## src/rtl/ps2_keymap_decoder.sv

```systemverilog
// PS/2 scancode decoder: tracks make/break/extended prefixes and held keys,
// and drives a one-hot game command word with event and error pulses.
module ps2_keymap_decoder #(
  parameter bit HOLD_MODE      = 1'b1,
  parameter bit ENABLE_ARROWS  = 1'b1,
  parameter int TIMEOUT_CYCLES = 50000,
  parameter int TO_W           = 16
) (
  input  logic       in_clk,
  input  logic       in_reset_n,
  input  logic [7:0] in_data,
  input  logic       in_valid,
  output logic [6:0] out_data,
  output logic [3:0] out_held,
  output logic       out_event,
  output logic       out_err
);

  typedef enum logic [1:0] {
    S_IDLE,
    S_BREAK,
    S_EXT,
    S_EXT_BREAK
  } state_t;

  localparam logic [TO_W-1:0] TO_LAST = TO_W'(TIMEOUT_CYCLES - 1);
  localparam logic [6:0] CMD_STOP  = 7'b0000001;
  localparam logic [6:0] CMD_PAUSE = 7'b0000010;
  localparam logic [6:0] CMD_RESET = 7'b0000100;

  state_t          r_state;
  state_t          w_state_nxt;
  logic [TO_W-1:0] r_to_cnt;
  logic [6:0]      r_data;
  logic [3:0]      r_held;
  logic            r_event;
  logic            r_err;

  logic       w_is_f0;
  logic       w_is_e0;
  logic       w_timeout;
  logic       w_make;
  logic       w_brk;
  logic       w_ext;
  logic       w_illegal;
  logic [3:0] w_dir;
  logic       w_rst_key;
  logic       w_pause_key;
  logic       w_drop;
  logic [6:0] w_data_nxt;
  logic [3:0] w_held_nxt;
  logic       w_err_nxt;

  assign w_is_f0   = (in_data == 8'hF0);
  assign w_is_e0   = (in_data == 8'hE0);
  assign w_timeout = (r_state != S_IDLE) && !in_valid
                     && (r_to_cnt == TO_LAST);
  assign w_drop    = w_ext && !ENABLE_ARROWS;

  // Highest-priority held direction: up > down > left > right.
  function automatic logic [6:0] fallback(input logic [3:0] held);
    logic [6:0] cmd;
    cmd = CMD_STOP;
    if (held[3])      cmd = 7'b1000000;
    else if (held[2]) cmd = 7'b0100000;
    else if (held[1]) cmd = 7'b0010000;
    else if (held[0]) cmd = 7'b0001000;
    return cmd;
  endfunction

  always_ff @(posedge in_clk or negedge in_reset_n) begin
    if (!in_reset_n) begin
      r_state <= S_IDLE;
    end else begin
      r_state <= w_state_nxt;
    end
  end

  always_comb begin
    w_state_nxt = r_state;
    if (w_timeout) begin
      w_state_nxt = S_IDLE;
    end else if (in_valid) begin
      unique case (r_state)
        S_IDLE: begin
          if (w_is_f0)      w_state_nxt = S_BREAK;
          else if (w_is_e0) w_state_nxt = S_EXT;
          else              w_state_nxt = S_IDLE;
        end
        S_EXT: begin
          if (w_is_f0) w_state_nxt = S_EXT_BREAK;
          else         w_state_nxt = S_IDLE;
        end
        S_BREAK:     w_state_nxt = S_IDLE;
        S_EXT_BREAK: w_state_nxt = S_IDLE;
      endcase
    end
  end

  always_comb begin
    w_make    = 1'b0;
    w_brk     = 1'b0;
    w_ext     = 1'b0;
    w_illegal = 1'b0;
    if (in_valid) begin
      unique case (r_state)
        S_IDLE: begin
          w_make = !w_is_f0 && !w_is_e0;
        end
        S_BREAK: begin
          w_illegal = w_is_f0 || w_is_e0;
          w_brk     = !(w_is_f0 || w_is_e0);
        end
        S_EXT: begin
          w_illegal = w_is_e0;
          w_make    = !w_is_f0 && !w_is_e0;
          w_ext     = 1'b1;
        end
        S_EXT_BREAK: begin
          w_illegal = w_is_f0 || w_is_e0;
          w_brk     = !(w_is_f0 || w_is_e0);
          w_ext     = 1'b1;
        end
      endcase
    end
  end

  always_comb begin
    w_dir       = 4'b0000;
    w_rst_key   = 1'b0;
    w_pause_key = 1'b0;
    if (w_ext) begin
      if (ENABLE_ARROWS) begin
        case (in_data)
          8'h75:   w_dir = 4'b1000;
          8'h72:   w_dir = 4'b0100;
          8'h6B:   w_dir = 4'b0010;
          8'h74:   w_dir = 4'b0001;
          default: w_dir = 4'b0000;
        endcase
      end
    end else begin
      case (in_data)
        8'h1D:   w_dir       = 4'b1000;
        8'h1B:   w_dir       = 4'b0100;
        8'h1C:   w_dir       = 4'b0010;
        8'h23:   w_dir       = 4'b0001;
        8'h2D:   w_rst_key   = 1'b1;
        8'h4D:   w_pause_key = 1'b1;
        default: w_dir       = 4'b0000;
      endcase
    end
  end

  always_comb begin
    w_data_nxt = r_data;
    w_held_nxt = r_held;
    w_err_nxt  = w_illegal || w_timeout;
    if (w_make && !w_drop) begin
      if (|w_dir) begin
        w_held_nxt = r_held | w_dir;
        w_data_nxt = {w_dir, 3'b000};
      end else if (w_rst_key) begin
        w_data_nxt = CMD_RESET;
      end else if (w_pause_key) begin
        w_data_nxt = CMD_PAUSE;
      end else if (!HOLD_MODE) begin
        w_data_nxt = CMD_STOP;
      end
    end else if (w_brk && !w_drop && (|w_dir)) begin
      w_held_nxt = r_held & ~w_dir;
      if (HOLD_MODE && (r_data == {w_dir, 3'b000})) begin
        w_data_nxt = fallback(r_held & ~w_dir);
      end
    end
  end

  always_ff @(posedge in_clk or negedge in_reset_n) begin
    if (!in_reset_n) begin
      r_data   <= CMD_STOP;
      r_held   <= 4'b0000;
      r_event  <= 1'b0;
      r_err    <= 1'b0;
      r_to_cnt <= '0;
    end else begin
      r_data  <= w_data_nxt;
      r_held  <= w_held_nxt;
      r_event <= (w_data_nxt != r_data);
      r_err   <= w_err_nxt;
      if (in_valid || (r_state == S_IDLE) || w_timeout) begin
        r_to_cnt <= '0;
      end else begin
        r_to_cnt <= r_to_cnt + 1'b1;
      end
    end
  end

  assign out_data  = r_data;
  assign out_held  = r_held;
  assign out_event = r_event;
  assign out_err   = r_err;

endmodule

```

## config.mk

```make
export PLATFORM = asap7
export DESIGN_NAME = ps2_keymap_decoder
export DESIGN_NICKNAME = d
export VERILOG_FILES = /design/src/rtl/ps2_keymap_decoder.sv
export SDC_FILE = /design/constraint.sdc
export NUM_CORES = 1
export LEC_CHECK = 0
export BUFFER_PORTS_ARGS = -buffer_cell BUFx2_ASAP7_75t_R
export CAP_MARGIN = 20
export CORE_ASPECT_RATIO = 1.1
export CORE_MARGIN = 2.5
export CORE_UTILIZATION = 30
export CORNER = TC
export CTS_BUF_LIST = BUFx8_ASAP7_75t_R
export CTS_CLUSTER_DIAMETER = 50
export DETAILED_ROUTE_END_ITERATION = 8
export PLACE_DENSITY = 0.55
export SKIP_LAST_GASP = 1
export SYNTH_ARGS = -nofsm -noshare
export SYNTH_HDL_FRONTEND = slang
export SYNTH_SLANG_ARGS = --single-unit
```

## constraint.sdc

```tcl
# times in ps, capacitances in fF
create_clock -name in_clk -period 440 [get_ports in_clk]
set_input_delay 22 -clock in_clk [delete_from_list [all_inputs] [get_ports in_clk]]
set_output_delay 22 -clock in_clk [all_outputs]
set_load 10 [all_outputs]
```

==> out/results.tsv, run 1 <==
metric	value	unit
run status	completed	
Max IR drop VDD	1.83	mV
DIE HEIGHT	16.0	µm
DR top layer	M5	
main combinational cell family by area after synthesis	simple AND/OR/NAND/NOR gates	
Via-to-Cell Ratio	6.54	
Worst setup EP type	flip-flop	
Worst EP arrival	456	ps
core area	107	µm²
PortBufs	23	
WL M2	278	µm
Leak	30.9	nW
Area contributors post-synth	DFFASRHQNx1 36%, NAND2x1 6.3%, AND3x1 5.3%	
initial drt markers	54	
Remaining DRCs	0	
Inserted Diodes	0	
worst-path fanout max	7	
Post-synth top flop	DFFASRHQNx1	
pwr/cell area	4990	nW/µm²
CP startpoint kind	flip-flop	
hold_buf cts	1	
Worst Hold Class	input pin to async pin	
Max Cap Viol	0	
type of the worst setup path	flip-flop to flip-flop	
clock sink total	31	
Final TNS setup	0	ps
setup bufs post-CTS	0	
cell taking the most area after synthesis	DFFASRHQNx1	
root buf cell	BUFx8	
Total Die Area	240	µm²
Slew headroom	52.9	%
Worst R2R Path Depth	9	
Routed Antenna Nets	0	
dpl cells	391	
Worst Clk Skew	1.88	ps
Num CTS Buffers	5	
reg2reg end	out_event	
Slew @ Worst Pin	151	ps
Final nets	330	
H-tree depth	2	
Die W	15.0	µm
Yosys cell types	33	
Via Count	2614	
Synth async-reset ratio	100	%
syn avg cell area	0.128	µm²
Min Clock Period, post-route	414	ps
hpwl dp	580	µm
area grow syn2layout	19.7	%
top-area cell type share of the netlist area	35.5	%
worst skew pair latency	47	ps
clock buffer depth	2	
Yosys reg bits	31	
M4 wire len	56	µm
ratio of cells with drive above 1 in the final layout	27.8	%
YS warnings	1	
CTS tree	done	
final WL	738	µm
worst path required time	481	ps
Final GP Congestion	0.549	
Final Hold Viols	0	
post-synthesis sequential area ratio	35.5	%
XOR/XNOR Fraction of Synth Area	3.39	%
Initial Utilization	30.8	%
post-synthesis cell area	33.1	µm²
Max Fclk	2410	MHz
worst reg2reg setup slack	26	ps
first-pass GRT wire length	1170	µm
Worst-path clk slew	14	ps
count of final setup violators	0	
vias in the first global route	2423	
fin crit share	94.2	%
cell with the most instances after synthesis	DFFASRHQNx1	
First-pass DRT Iterations	3	
gr usage total	3.65	%
worst r2r src	r_state[1]	
largest net degree at the start of global routing	32	
Mapped Cells	259	
I/O pin count	24	
Final Max Tran Viols	0	
M3 WL	381	µm
Non-Filler Instances	400	
row count	40	
complex-gate fraction of the synthesized area	15.2	%
WL/cell	1.85	µm
post-synthesis adder-cell area fraction	0	%
GRT overflow	0	
post-CTS resize count	0	
setup repair after global routing missed its margin	false	
post-synthesis simple-gate area fraction	39.9	%
top post-synthesis cells by count	31 x DFFASRHQNx1, 28 x INVx1, 24 x NAND2x1	
## state kept, by name, summed over array words and instances, names as in the netlist
register,cells
r_to_cnt,16
out_err,1
r_state,2
out_held,4
out_data,7
out_event,1
## cells in the final DEF (no fill, tap or decap)
cell and instances:
NOR3x1 4, AOI211x1 1, OA21x2 11, OR5x1 4
NOR2x1 12, XNOR2x2 5, AO21x1 12, AO33x2 1
OR2x2 9, AND5x1 10, AO32x1 3, INVx2 1
AO221x1 2, OA33x2 2, TIEHIx1 31, BUFx8 6
AOI21x1 6, XOR2x2 2, INVx4 1, AND3x2 1
INVx1 28, DFFASRHQNx1 31, OR5x2 1, OR3x1 18
BUFx2 24, OA211x2 1, AND2x2 16, AND4x1 10
OA31x2 1, OAI21x1 5, AND3x1 20, BUFx3 6
NAND2x1 24, OR4x1 10, INVx3 1
## critical path, cell delays in order, from the launching register on
cell and delay, ps:
DFFASRHQNx1 68, INVx1 33, AND2x2 36, OR4x1 56, AND3x2 33, OR4x1 38
OR4x1 38, AND4x1 19, OR5x1 48, OR5x1 38
## layer usage
metal | vias to the layer above | track usage [%]
M6 | 0 | 0
M5 | 0 | 1.04
M3 | 130 | 7.86
M4 | 17 | 1.14
M7 | - | 0
M1 | 1023 | -
M2 | 1444 | 7.53
## worst max-delay path by stage
stage / from / to / slack, ps
2_1_floorplan: r_to_cnt[0] / r_to_cnt[15] / 21
3_3_place_gp: in_valid / out_event / 30
3_5_place_dp: in_valid / out_event / 29
4_1_cts: r_state[1] / out_event / 27
5_1_grt: r_state[1] / out_event / 16
6_report: r_state[1] / out_event / 26
## stage by stage
stage                     power, mW  utilization, %  hold slack [ps]  instance area, µm²  setup slack (ps)
after floorplan               0.107               -            -4.67                34.4              21.4
after global placement        0.120            35.7             50.4                38.3              29.5
after detailed placement      0.120            35.7             49.6                38.3              29.3
after CTS                     0.199            36.9             13.4                39.6              27.2
after global routing          0.205            36.9             9.58                39.6              15.5
final                         0.197            36.9             7.27                39.6              25.6
## cell families after synthesis
group	after synthesis
AOI/OAI and AO/OA	45
xor gates and xnor gates	7
buffers and inverters	36
DFF	31
other	1
and+or+nand+nor	139
## cell type report
type / instances / area [µm²]
Sequential cell: 31 / 11.8
Timing Repair Buffer: 30 / 2.27
Clock inverter: 2 / 0.131
Fill cell: 552 / 67.7
Multi-Input combinational cell: 191 / 19.4
Clock buffer: 6 / 1.05
Tap cell: 80 / 2.33
Tie cell: 31 / 1.36
Inverter: 29 / 1.31
## report_power, final
part           leakage, nW  internal (mW)  switching, mW
Combinational         24.7         0.0187         0.0389
Sequential            4.63         0.0570        0.00367
Clock                 1.56         0.0476         0.0315
Power figures use the tool's default switching activity.
==> inputs of run 2 (changes only) <==
Settings changed: BUFFER_PORTS_ARGS -buffer_cell BUFx2_ASAP7_75t_R to default, DONT_BUFFER_PORTS from default to 1, PLACE_DENSITY 0.55 to 0.53.
==> out/results.tsv, run 2 (synthesis results as in run 1) <==
metric	value	unit	change
run status	completed		
CP startpoint kind	flip-flop		
reg2reg end	out_event		
Total Power	194	µW	-1.9%
Routed Antenna Nets	0		unchanged
Via Count	2577		-1.4%
Min Clock Period, post-route	425	ps	+11.1 ps
max reg flops	16		unchanged
most frequent cells in the layout	31 x DFFASRHQNx1, 31 x TIEHIx1, 28 x INVx1		
setup bufs post-CTS	0		unchanged
Max IR drop VDD	2.56	mV	+39%
gr usage total	3.82	%	+0.17 points
type of the worst setup path	flip-flop to flip-flop		
Inserted Diodes	0		unchanged
I/O pin count	24		unchanged
core area	107	µm²	unchanged
GRT overflow	0		unchanged
Num CTS Buffers	5		unchanged
PortBufs	0		-100%
root buf cell	BUFx8		
clock buffer depth	2		unchanged
vias in the first global route	2244		-7.4%
Worst EP arrival	466	ps	+11 ps
largest net degree at the start of global routing	32		unchanged
worst-path fanout max	6		-1
first-pass GRT wire length	1190	µm	+1.6%
CTS tree	done		
hpwl dp	597	µm	+2.9%
critical path startpoint	r_state[1]		
Multi-input gate area	19.4	µm²	unchanged
Reg area	11.8	µm²	unchanged
area grow syn2layout	17.1	%	
M3 WL	387	µm	+1.6%
Max Cap Viol	0		unchanged
Leak	30.1	nW	-2.4%
final WL	773	µm	+4.7%
Final Max Tran Viols	0		unchanged
worst r2r src	r_state[1]		
post-CTS resize count	0		unchanged
Worst Hold Path Cells	3		
H-tree depth	2		unchanged
ratio of cells with drive above 1 in the final layout	24.8	%	-3.1 points
count of final setup violators	0		unchanged
Slew @ Worst Pin	149	ps	-1.52 ps
worst slack, placed	21.1	ps	-8.21 ps
worst path required time	481	ps	about the same
initial drt markers	84		+56%
WL/cell	2.00	µm	+8.3%
Util after Layout	36.1	%	-0.80 points
fin crit share	96.7	%	+2.5 points
Final Worst Setup Slack	14.5	ps	-11.1 ps
Via-to-Cell Ratio	6.66		+1.9%
Worst-path clk slew	15	ps	about the same
Total Die Area	240	µm²	unchanged
Initial Utilization	30.8	%	unchanged
First-pass DRT Iterations	4		+1
M4 wire len	64	µm	+14%
clock sink total	31		unchanged
Final Hold Viols	0		unchanged
pwr/cell area	5000	nW/µm²	+0.31%
Remaining DRCs	0		unchanged
Die W	15.0	µm	unchanged
Worst Hold Class	input pin to flip-flop		
worst reg2reg setup slack	15	ps	-11 ps
Min-Delay Endpoint	out_err		
Worst R2R Path Depth	8		-1
row count	40		unchanged
Worst Clk Skew	2.75	ps	+0.868 ps
DIE HEIGHT	16.0	µm	unchanged
WL M2	301	µm	+8.3%
Slew headroom	53.4	%	+0.48 points
worst skew pair latency	48	ps	about the same
fill count	520		-5.8%
Final TNS setup	0	ps	unchanged
largest register by flop count	r_to_cnt		
Worst setup EP type	flip-flop		
Final nets	317		-3.9%
Max Fclk	2350	MHz	-2.6%
Final GP Congestion	0.523		-4.8%
setup repair after global routing missed its margin	false		
Hold Crit Start	in_data[5]		
run 2: cell count changes in the layout (fill, tap and decap cells not counted), sizes merged:
cell and delta:
BUF -13
run 2: worst max path at each step:
stage,depth (start not counted),end
after floorplan,9,r_to_cnt[15]
after global placement,10,out_event
after detailed placement,8,out_event
after CTS,8,out_event
after global routing,8,out_event
final,8,out_event
run 2: repair_timing:
item | 4_1_cts | 5_1_grt
endpoints found under the hold margin | 34 | 1
hold buffers | 4 | 1
endpoints found under the setup margin | 0 | 0
run 2: area by class of cell:
type,instances,share of cell area (%)
clock buffer,6,2.71
clock inverter,2,0.339
inverter,29,3.39
multi-input combinational,191,50.0
sequential,31,30.3
tap,80,6.02
tie,31,3.50
timing repair buffer,17,3.65
run 2: report_power, final:
part	total (mW)	switching (mW)	leakage, nW	internal (mW)
clock network	0.0798	0.0321	1.56	0.0476
logic	0.0530	0.0356	23.9	0.0174
registers	0.0609	0.00389	4.63	0.0570
run 2: stage by stage:
stage / hold slack [ps] / instance area (µm²) / cells
after global placement: 3.13 / 37.2 / 374
after CTS: 0.117 / 38.7 / 386
final: 11.6 / 38.7 / 387
after global routing: 8.48 / 38.7 / 387
after detailed placement: 2.94 / 37.2 / 374
after floorplan: -4.67 / 34.4 / 289
run 2: critical path, cell delays in order, from the launching register on:
cell and delay, ps:
DFFASRHQNx1 79, OR4x1 57, OR5x2 70, AND3x2 31, OR4x1 38, OR4x1 39, AND4x1 20, OR5x1 46
OR5x1 38
run 2: per-layer routing:
layer,vias to the layer above,track usage [%],part of all wire [%]
M7,-,0,0
M6,0,0,0
M5,0,0.977,2.6
M4,16,1.90,8.3
M3,120,7.63,50
M2,1444,8.07,39
M1,997,-,-
==> inputs of run 3 (changes only) <==
Settings changed: CORE_UTILIZATION 30 to 35, PLACE_DENSITY 0.53 to 0.58.
==> out/results.tsv, run 3 (synthesis results as in run 1) <==
metric	value	unit	change
ratio of cells with drive above 1 in the final layout	24.5	%	-0.25 points
Max Cap Viol	0		unchanged
reg2reg end	out_event		
Via Count	2631		+2.1%
Worst R2R Path Depth	8		unchanged
Total Power	194	µW	+0.17%
Worst-path clk slew	14	ps	about the same
most frequent cells in the layout	31 x DFFASRHQNx1, 31 x TIEHIx1, 28 x INVx1		
clock sink total	31		unchanged
fill count	501		-3.7%
crit path cell chain	OR4x1 -> OR5x2 -> AND3x2 -> OR4x1 -> OR4x1 -> AND4x1 -> OR5x1 -> OR5x1		
First-pass DRT Iterations	4		unchanged
CTS tree	done		
WL/cell	1.96	µm	-2.1%
Routed Antenna Nets	0		unchanged
H-tree depth	2		unchanged
count of final setup violators	0		unchanged
WP buf/inv	0		unchanged
row count	37		-7.5%
Via-to-Cell Ratio	6.92		+4.0%
hpwl dp	572	µm	-4.2%
root buf cell	BUFx8		
Remaining DRCs	0		unchanged
Final nets	316		-0.32%
type of the worst setup path	flip-flop to flip-flop		
Worst Hold Class	input pin to flip-flop		
Slew @ Worst Pin	139	ps	-9.93 ps
Final TNS setup	0	ps	unchanged
Final Max Tran Viols	0		unchanged
post-CTS resize count	0		unchanged
area grow syn2layout	16.3	%	
clock share of power	41.2	%	about the same
most used cell, CP	OR4x1		
Total Die Area	217	µm²	-9.8%
Crit path depth	8		unchanged
switch share	37.1	%	+0.099 points
Max IR drop VDD	1.71	mV	-33%
worst path required time	482	ps	about the same
core area	91.7	µm²	-15%
vias in the first global route	2266		+0.98%
Leak	29.9	nW	-0.69%
critical path startpoint	r_state[1]		
setup repair after global routing missed its margin	false		
clock buffer depth	2		unchanged
Worst EP arrival	465	ps	about the same
largest net degree at the start of global routing	32		unchanged
initial drt markers	61		-27%
Non-Filler Instances	380		-1.8%
PortBufs	0		unchanged
fin crit share	96.3	%	-0.41 points
dpl cells	367		-1.9%
Final Hold Viols	0		unchanged
worst reg2reg setup slack	16	ps	+2 ps
Inserted Diodes	0		unchanged
pwr/cell area	5040	nW/µm²	+0.85%
largest register by flop count	r_to_cnt		
Flop pwr share	31.4	%	about the same
Min Clock Period, post-route	424	ps	-1.81 ps
Slowest-stage cell, CP	DFFASRHQNx1		
first-pass GRT wire length	1160	µm	-2.8%
Worst Clk Skew	1.92	ps	-0.832 ps
Initial Utilization	36.1	%	+5.2 points
Comb pwr share	27.4	%	about the same
Worst path top cell family by delay	simple AND/OR/NAND/NOR gates		
gr usage total	4.10	%	+0.28 points
Worst setup EP type	flip-flop		
Num CTS Buffers	5		unchanged
Internal Power	122	µW	about the same
max reg flops	16		unchanged
run status	completed		
CP endpoint	out_event		
Max Fclk	2360	MHz	+0.43%
worst skew pair latency	47	ps	about the same
DIE HEIGHT	15.2	µm	-5.1%
worst r2r src	r_state[1]		
CP startpoint kind	flip-flop		
GRT overflow	0		unchanged
final WL	743	µm	-3.9%
CP peak stage delay	78	ps	about the same
P_sw	71.9	µW	+0.44%
I/O pin count	24		unchanged
Slew headroom	56.5	%	+3.1 points
Die W	14.3	µm	-4.9%
worst-path fanout max	6		unchanged
Final GP Congestion	0.567		+8.4%
==> run 3: changes by cell type in the layout (fill, tap and decap cells not counted) <==
cell	before	now
BUFx3	12	11
==> run 3: power groups by stage <==
| stage | Clock, mW | Sequential (mW) | Combinational (mW) |
|---|---|---|---|
| 6_report | 0.0799 | 0.0609 | 0.0532 |
| 5_1_grt | 0.0847 | 0.0611 | 0.0555 |
| 4_1_cts | 0.0816 | 0.0609 | 0.0535 |
| 3_5_place_dp | 0 | 0.0620 | 0.0510 |
| 3_3_place_gp | 0 | 0.0620 | 0.0508 |
| 2_1_floorplan | 0 | 0.0613 | 0.0457 |
==> run 3: per-stage QoR <==
stage / area, µm² / utilization, % / setup slack (ps) / hold WS, ps
floorplan: 34.4 / - / 21.4 / -4.67
global placement: 36.9 / 40.3 / 24.6 / 2.00
detailed placement: 36.9 / 40.3 / 20.4 / 2.05
CTS: 38.5 / 41.9 / 18.3 / 9.10
global route: 38.5 / 41.9 / 6.75 / 10.1
finish: 38.5 / 41.9 / 16.3 / 10.3
==> run 3: cell type report <==
| class | count | area (µm²) | area share [%] |
|---|---|---|---|
| clock buffer | 6 | 1.05 | 2.73 |
| clock inverter | 2 | 0.131 | 0.341 |
| inverter | 29 | 1.31 | 3.41 |
| multi-input combinational | 191 | 19.4 | 50.4 |
| sequential | 31 | 11.8 | 30.6 |
| tap | 74 | 2.16 | 5.61 |
| tie | 31 | 1.36 | 3.53 |
| timing repair buffer | 16 | 1.33 | 3.45 |
==> run 3: tightest hold or removal path, delay by kind of cell <==
| family | cells | cell delay [ps] |
|---|---|---|
| AOI/OAI and AO/OA | 2 | 23 |
| and+or+nand+nor | 1 | 25 |
==> run 3: how the worst min path moves through the flow <==
stage	slack, ps	from	depth (start not counted)	end
final	10	in_data[6]	3	out_data[1]
after global placement	2	in_reset_n	0	r_to_cnt[9]
after detailed placement	2	in_reset_n	0	r_to_cnt[9]
after CTS	9	in_data[6]	3	out_data[1]
after floorplan	-5	in_reset_n	0	out_data[0]
after global routing	10	in_data[5]	3	out_err
==> run 3: layer usage <==
layer	GRT usage, %	wire (µm)	up-vias
M6	0	0	0
M1	-	-	995
M3	7.44	335	171
M4	2.01	92	15
M5	1.15	15	0
M2	9.43	299	1450
M7	0	0	-
==> run 3: repair_timing <==
action	4_1_cts	5_1_grt
endpoints found under the setup margin	0	0
setup buffers	0	0
endpoints found under the hold margin	35	0
hold buffers	5	0
